`config.mk`:
```
export PLATFORM = ihp-sg13g2
export DESIGN_NAME = line_digit_packer
export DESIGN_NICKNAME = d
export VERILOG_FILES = /design/src/rtl/day3_pkg.sv /design/src/rtl/line_digit_packer.sv
export SDC_FILE = /design/constraint.sdc
export NUM_CORES = 1
export LEC_CHECK = 0
export BUFFER_PORTS_ARGS = -buffer_cell sg13g2_buf_2
export CAP_MARGIN = 0
export CORE_MARGIN = 20
export CORE_UTILIZATION = 55
export CTS_BUF_LIST = sg13g2_buf_8 sg13g2_buf_16
export DETAILED_ROUTE_END_ITERATION = 6
export GPL_ROUTABILITY_DRIVEN = 0
export GPL_TIMING_DRIVEN = 1
export PLACE_DENSITY = 0.91
export SLEW_MARGIN = 15
export SYNTH_ARGS = -nofsm -noshare
export SYNTH_HDL_FRONTEND = slang
export SYNTH_SLANG_ARGS = --single-unit
```
`constraint.sdc`:
```
create_clock -name clk -period 11.3 [get_ports clk]
set_input_delay 0.565 -clock clk [delete_from_list [all_inputs] [get_ports clk]]
set_output_delay 0.565 -clock clk [all_outputs]
set_load 0.03 [all_outputs]
```
`src/rtl/day3_pkg.sv`:
```
// -----------------------------------------------------------------------------
// day3_pkg
// Shared definitions for the day-3 digit pipeline: ASCII byte constants,
// the finder result width, and the line_digit_packer state encoding.
// -----------------------------------------------------------------------------
package day3_pkg;

   // ASCII bytes recognised in the puzzle stream
   localparam logic [7:0] CH_0  = 8'h30;
   localparam logic [7:0] CH_9  = 8'h39;
   localparam logic [7:0] CH_LF = 8'h0A;
   localparam logic [7:0] CH_CR = 8'h0D;

   // Width of one per-line result from the highest-digit finder
   localparam int RESULT_W = 40;

   // Packer state encoding
   localparam logic [2:0] COLLECT = 3'd0;
   localparam logic [2:0] ISSUE   = 3'd1;
   localparam logic [2:0] WAIT    = 3'd2;
   localparam logic [2:0] CLEAR   = 3'd3;
   localparam logic [2:0] FINAL   = 3'd4;

   typedef enum logic [2:0] {
      ST_COLLECT = COLLECT,
      ST_ISSUE   = ISSUE,
      ST_WAIT    = WAIT,
      ST_CLEAR   = CLEAR,
      ST_FINAL   = FINAL
   } state_t;

   function automatic logic is_digit(input logic [7:0] b);
      return (b >= CH_0) && (b <= CH_9);
   endfunction

endpackage

```
`src/rtl/line_digit_packer.sv`:
```
// -----------------------------------------------------------------------------
// line_digit_packer
// Front end of the day-3 highest-digit finder. Packs the digits of each ASCII
// line into a 4-bit-per-digit vector (rightmost character in bits [3:0]),
// hands the vector to the finder with a start pulse, waits for its finished
// level, accumulates the finder result into a running total and clears the
// finder before the next line. done_o rises once the stream has ended.
//
// Ports:
//   clk, rst        clock, asynchronous active-high reset
//   in_valid/in_data/in_last/in_ready   byte stream input (valid/ready)
//   num_o           packed digit vector, held stable while the finder runs
//   start_o         one-cycle start pulse to the finder
//   finished_i      finder result-valid level
//   result_i        finder per-line result
//   finder_clr_o    one-cycle clear returning the finder to idle
//   total_o         running (wrapping) sum of line results
//   lines_o         number of lines processed (wrapping)
//   overflow_o      sticky: a line had more than MAX_DIGITS digits
//   done_o          stream complete, held until reset
//
// Optional build macro LINE_PACKER_WDOG_EN adds a finder timeout: after
// WDOG_CYCLES cycles in WAIT the line is skipped and sticky wdog_err_o is set.
// -----------------------------------------------------------------------------
module line_digit_packer
   import day3_pkg::*;
#(
   parameter int WIDTH       = 400,
   parameter int MAX_DIGITS  = WIDTH / 4,
   parameter int SUM_W       = 48,
   parameter int WDOG_CYCLES = 4096
) (
   input  logic                clk,
   input  logic                rst,
   input  logic                in_valid,
   input  logic [7:0]          in_data,
   input  logic                in_last,
   output logic                in_ready,
   output logic [WIDTH-1:0]    num_o,
   output logic                start_o,
   input  logic                finished_i,
   input  logic [RESULT_W-1:0] result_i,
   output logic                finder_clr_o,
   output logic [SUM_W-1:0]    total_o,
   output logic [15:0]         lines_o,
   output logic                overflow_o,
`ifdef LINE_PACKER_WDOG_EN
   output logic                wdog_err_o,
`endif
   output logic                done_o
);

   localparam int CNT_W = $clog2(MAX_DIGITS + 1);

   state_t             state;
   logic [WIDTH-1:0]   num;
   logic [CNT_W-1:0]   count;
   logic               eof_pend;
`ifdef LINE_PACKER_WDOG_EN
   logic [15:0]        wdog_cnt;
`endif

   logic accept;
   logic digit;
   logic take_digit;
   logic line_nonempty;

   assign accept        = in_valid && in_ready;
   assign digit         = is_digit(in_data);
   assign take_digit    = accept && digit && (count < CNT_W'(MAX_DIGITS));
   // Line is non-empty once this byte is counted; used for the in_last decision
   assign line_nonempty = (count != '0) || take_digit;

   assign num_o = num;

   // NOTE: all state and registered outputs use non-blocking assignments so
   // every register samples the pre-edge values of the others.
   always_ff @(posedge clk or posedge rst) begin
      if (rst) begin
         state        <= ST_COLLECT;
         num          <= '0;
         count        <= '0;
         eof_pend     <= 1'b0;
         in_ready     <= 1'b1;
         start_o      <= 1'b0;
         finder_clr_o <= 1'b0;
         total_o      <= '0;
         lines_o      <= '0;
         overflow_o   <= 1'b0;
         done_o       <= 1'b0;
`ifdef LINE_PACKER_WDOG_EN
         wdog_cnt     <= '0;
         wdog_err_o   <= 1'b0;
`endif
      end else begin
         // NOTE: pulse outputs default low each cycle; only the transition
         // that needs them raises them for exactly one cycle.
         start_o      <= 1'b0;
         finder_clr_o <= 1'b0;

         case (state)
            ST_COLLECT: begin
               if (accept) begin
                  if (take_digit) begin
                     num   <= {num[WIDTH-5:0], in_data[3:0]};
                     count <= count + 1'b1;
                  end else if (digit) begin
                     overflow_o <= 1'b1;
                  end

                  if (in_last) begin
                     eof_pend <= 1'b1;
                     in_ready <= 1'b0;
                     if (line_nonempty) begin
                        state   <= ST_ISSUE;
                        start_o <= 1'b1;
                     end else begin
                        state  <= ST_FINAL;
                        done_o <= 1'b1;
                     end
                  end else if (in_data == CH_LF && count != '0) begin
                     state    <= ST_ISSUE;
                     start_o  <= 1'b1;
                     in_ready <= 1'b0;
                  end
               end
            end

            ST_ISSUE: begin
               state <= ST_WAIT;
`ifdef LINE_PACKER_WDOG_EN
               wdog_cnt <= '0;
`endif
            end

            ST_WAIT: begin
               if (finished_i) begin
                  total_o      <= total_o + SUM_W'(result_i);
                  lines_o      <= lines_o + 1'b1;
                  state        <= ST_CLEAR;
                  finder_clr_o <= 1'b1;
               end
`ifdef LINE_PACKER_WDOG_EN
               else if (wdog_cnt == 16'(WDOG_CYCLES - 1)) begin
                  // Finder never answered: skip the line without adding
                  wdog_err_o   <= 1'b1;
                  state        <= ST_CLEAR;
                  finder_clr_o <= 1'b1;
               end else begin
                  wdog_cnt <= wdog_cnt + 1'b1;
               end
`endif
            end

            ST_CLEAR: begin
               num   <= '0;
               count <= '0;
               if (eof_pend) begin
                  state  <= ST_FINAL;
                  done_o <= 1'b1;
               end else begin
                  state    <= ST_COLLECT;
                  in_ready <= 1'b1;
               end
            end

            ST_FINAL: begin
               state <= ST_FINAL;
            end

            default: begin
               state    <= ST_COLLECT;
               in_ready <= 1'b1;
            end
         endcase
      end
   end

endmodule
```
==> run_results.csv <==
group,metric,value,unit
run_status,status,"finished with violations",
run_status,failed_checks,"fanout limit",
finish,drive_above_1_share,18.7,%
sta,fin_crit,2.79,ns
sta,tightest_slew,0.579,ns
sta,setup_viol,0,
finish,fin_nets,3348,
sta,hold_viol,0,
pwr,p_seq_share,58.3,%
clock_tree,cts_hold_buf,0,
critical_path,critPathKind,"flop to flop",
clock_tree,clock-sinks,480,
sta,slew_viol_final,0,
finish,fin_util,67.3,%
clock_tree,clock_path_buffers,3,
placement,post-dp-hpwl,75500,um
global_route,grt_max_degree,17,
route,drc,0,
global_route,grt_pass1_vias,20600,
sta,fin_skew,0.00836,ns
pwr,sw_frac_of_total,14.7,%
floorplan,core,0.0751,sq mm
route,wirelength,106000,um
global_route,overflow,0,
floorplan,io_pins,522,
pwr,p_per_area,77.7,mW/mm^2
yosys,synth_top_cells_by_area,"dfrbpq_1, o21ai_1, nand3_1, nand2_1, inv_1",
pwr,switchingPower,578,uW
global_route,grt_usage,13.2,%
finish,antenna_cells,0,
sta,fin_hold_ws,0.279,ns
sta,timing.setup.tns,0,ns
clock_tree,cts.htree.levels,4,
critical_path,cp.required,11.58,ns
sta,post-route-period-util,24.7,%
clock_tree,cts_buffers,77,
yosys,yosysTopAreaCellShare,56.0,%
yosys,synthCells,2635,
sta,drv_fanout,1,
yosys,post_synth.cell_area_avg,15.9,sq um
sta,fin_ws,8.51,ns
route,wl_per_cell,32.2,um
pwr,pwr-share-comb,1.8,%
yosys,ys_types,35,
sta,rsz0062_at_grt,"no",
pwr,power.internal,3.35,mW
yosys,yosys_warnings,1,
sta,maxSlewHeadroom,76.9,%
floorplan,die_h,316,um
floorplan,start_util,55.9,%
global_route,grt_antenna_before_repair,1,
pwr,power,3.93,mW
hold_path,hp-class,"flop to flop",
placement,io_buffers,521,
critical_path,cp-end-kind,"flop",
clock_tree,clk_pin_slew,0.02,ns
global_route,grt_pass1_wl,156000,um
yosys,syn-num-nets,2688,
route,first_pass_iters,5,
floorplan,nWellTaps,0,
pwr,pwr-share-clk,39.8,%
clock_tree,cts_root_buf,"buf_8",
clock_tree,post-cts-setup-buffer-count,0,
floorplan,dieArea,0.100,sq mm
yosys,ys_ff_latch,480,
floorplan,rows,72,
critical_path,cp.arrival,3.07,ns
placement,preCtsSetupSlack,8.28,ns
yosys,synth_top_area_cell,"dfrbpq_1",
yosys,yosysSeqAreaShare,56.0,%
clock_tree,clk_latency,0.41,ns
finish,synthToLayoutAreaGrowth,20.5,%
critical_path,crit_path_start_kind,"flop",
route,vias_per_cell,6.60,
sta,fmax,0.358,GHz
route,num_vias,21800,
clock_tree,cts.repair.resized,0,
pwr,leakagePower,1960,nW
yosys,syn_area,0.0420,sq mm
route,ant_nets,0,
route,drt_iter0_drc,1672,
pwr,peakVddDrop,0.00144,V
critical_path,crit_fanout,8,
job,drv_cap,0,
floorplan,die_w,316,um
clock_tree,cts_tree,"built",
==> stage by stage <==
step	std cells	instance area [sq um]
after floorplan	2635	42000
after CTS	3297	50600
final	3297	50600
after global routing	3297	50600
after global placement	3216	46900
after detailed placement	3216	46900
==> placed cells by master, fill, tap and decap left out <==
| cell | Yosys | final |
|---|---|---|
| nand2b_1 | 16 | 16 |
| or3_1 | 5 | 5 |
| nand3b_1 | 9 | 9 |
| nor4_1 | 18 | 18 |
| nor2_2 | 2 | 2 |
| nand4_1 | 18 | 18 |
| nand2_1 | 295 | 295 |
| and2_1 | 24 | 24 |
| buf_2 | 16 | 521 |
| and3_1 | 10 | 10 |
| and4_1 | 4 | 4 |
| buf_8 | 5 | 1 |
| a221oi_1 | 13 | 13 |
| inv_1 | 347 | 347 |
| nor2b_1 | 8 | 8 |
| mux2_1 | 1 | 1 |
| inv_4 | 1 | 1 |
| o21ai_1 | 359 | 359 |
| a21oi_2 | 2 | 2 |
| xor2_1 | 30 | 30 |
| or2_1 | 18 | 18 |
| buf_16 | 0 | 80 |
| or4_1 | 1 | 1 |
| a22oi_1 | 10 | 10 |
| dfrbpq_1 | 480 | 480 |
| buf_1 | 209 | 305 |
| nor3_2 | 4 | 4 |
| and3_2 | 1 | 1 |
| xnor2_1 | 82 | 82 |
| nor3_1 | 40 | 40 |
| a21o_1 | 16 | 16 |
| a21oi_1 | 163 | 163 |
| nor4_2 | 5 | 5 |
| nor2_1 | 74 | 74 |
| nand3_1 | 334 | 334 |
==> cell type report <==
class | instances | area [sq um]
Multi-Input combinational cell | 1562 | 14600
Clock buffer | 81 | 3650
Sequential cell | 480 | 23500
Timing Repair Buffer | 826 | 6940
Inverter | 348 | 1900
Fill cell | 3163 | 24600
==> state kept, by name (all words and copies together), names as in the netlist <==
register / count
count: 7
done_o: 1
eof_pend: 1
finder_clr_o: 1
in_ready: 1
lines_o: 16
num_o: 400
overflow_o: 1
start_o: 1
state: 3
total_o: 48
==> power groups by stage <==
stage / clock [mW] / combinational [mW] / sequential [mW]
finish: 1.56 / 0.0719 / 2.29
global route: 1.62 / 0.0780 / 2.29
CTS: 1.56 / 0.0708 / 2.29
detailed placement: 0 / 0.0697 / 2.31
global placement: 0 / 0.0679 / 2.31
floorplan: 0 / 0.0487 / 2.36
==> worst max-delay path: stages, from the launching register on <==
cell and delay [ns]:
dfrbpq_1 0.16, inv_1 0.09, nand2_1 0.12, nor3_1 0.11, nand4_1 0.24, nor2b_1 0.15, nand2b_1 0.17, buf_1 0.18
buf_1 0.17, buf_1 0.16, buf_1 0.19, buf_1 0.18, buf_1 0.17, buf_1 0.15, buf_1 0.13, buf_1 0.16
nand3_1 0.09, o21ai_1 0.06
==> synth_stat cells, drive strengths merged <==
| library cell | n |
|---|---|
| a221oi | 13 |
| dfrbpq | 480 |
| nand3 | 334 |
| nand2 | 295 |
| xnor2 | 82 |
| and3 | 11 |
| nor4 | 23 |
| nor2b | 8 |
| or4 | 1 |
| o21ai | 359 |
| and2 | 24 |
| a21oi | 165 |
| a22oi | 10 |
| nor2 | 76 |
| nand3b | 9 |
| mux2 | 1 |
| inv | 348 |
| nand4 | 18 |
| or3 | 5 |
| buf | 245 |
| nor3 | 44 |
| and4 | 4 |
| a21o | 16 |
| or2 | 18 |
| xor2 | 30 |
| nand2b | 16 |
==> routing by layer <==
metal / routed length, um / GRT usage, % / up-vias / share of wire [%]
Metal1: - / - / 10300 / -
Metal2: 51800 / 32.5 / 10300 / 49
Metal3: 46300 / 20.5 / 1155 / 44
Metal4: 7510 / 1.08 / 46 / 7.1
Metal5: 510 / 0.0759 / - / 0.48
==> logic make-up (layout without fill, tap and decap cells) <==
family | Yosys count | count (layout) | synth area share, %
flip-flops | 480 | 480 | 56.0
AO/OA/AOI/OAI | 563 | 563 | 12.5
XOR/XNOR | 112 | 112 | 3.87
buffers and inverters | 593 | 1255 | 9.29
multiplexers | 1 | 1 | 0.0432
AND/OR/NAND/NOR | 886 | 886 | 18.2
==> path summary, 6_finish.rpt <==
kind | startpoint | slack, ns | cells past startpoint | endpoint
setup reg to reg | in_ready$_DFFE_PP1P_ | 8.51 | 17 | num_o[381]$_DFFE_PP0P_
hold reg to reg | total_o[11]$_DFFE_PP0P_ | 0.28 | 1 | total_o[11]$_DFFE_PP0P_
max in group asynchronous | rst | 8.94 | 10 | num_o[213]$_DFFE_PP0P_
setup / recovery | in_ready$_DFFE_PP1P_ | 8.51 | 17 | num_o[381]$_DFFE_PP0P_
min in group asynchronous | rst | 0.51 | 2 | total_o[3]$_DFFE_PP0P_
hold / removal | total_o[11]$_DFFE_PP0P_ | 0.28 | 1 | total_o[11]$_DFFE_PP0P_
Note: power is estimated with default switching activity, not from simulation.
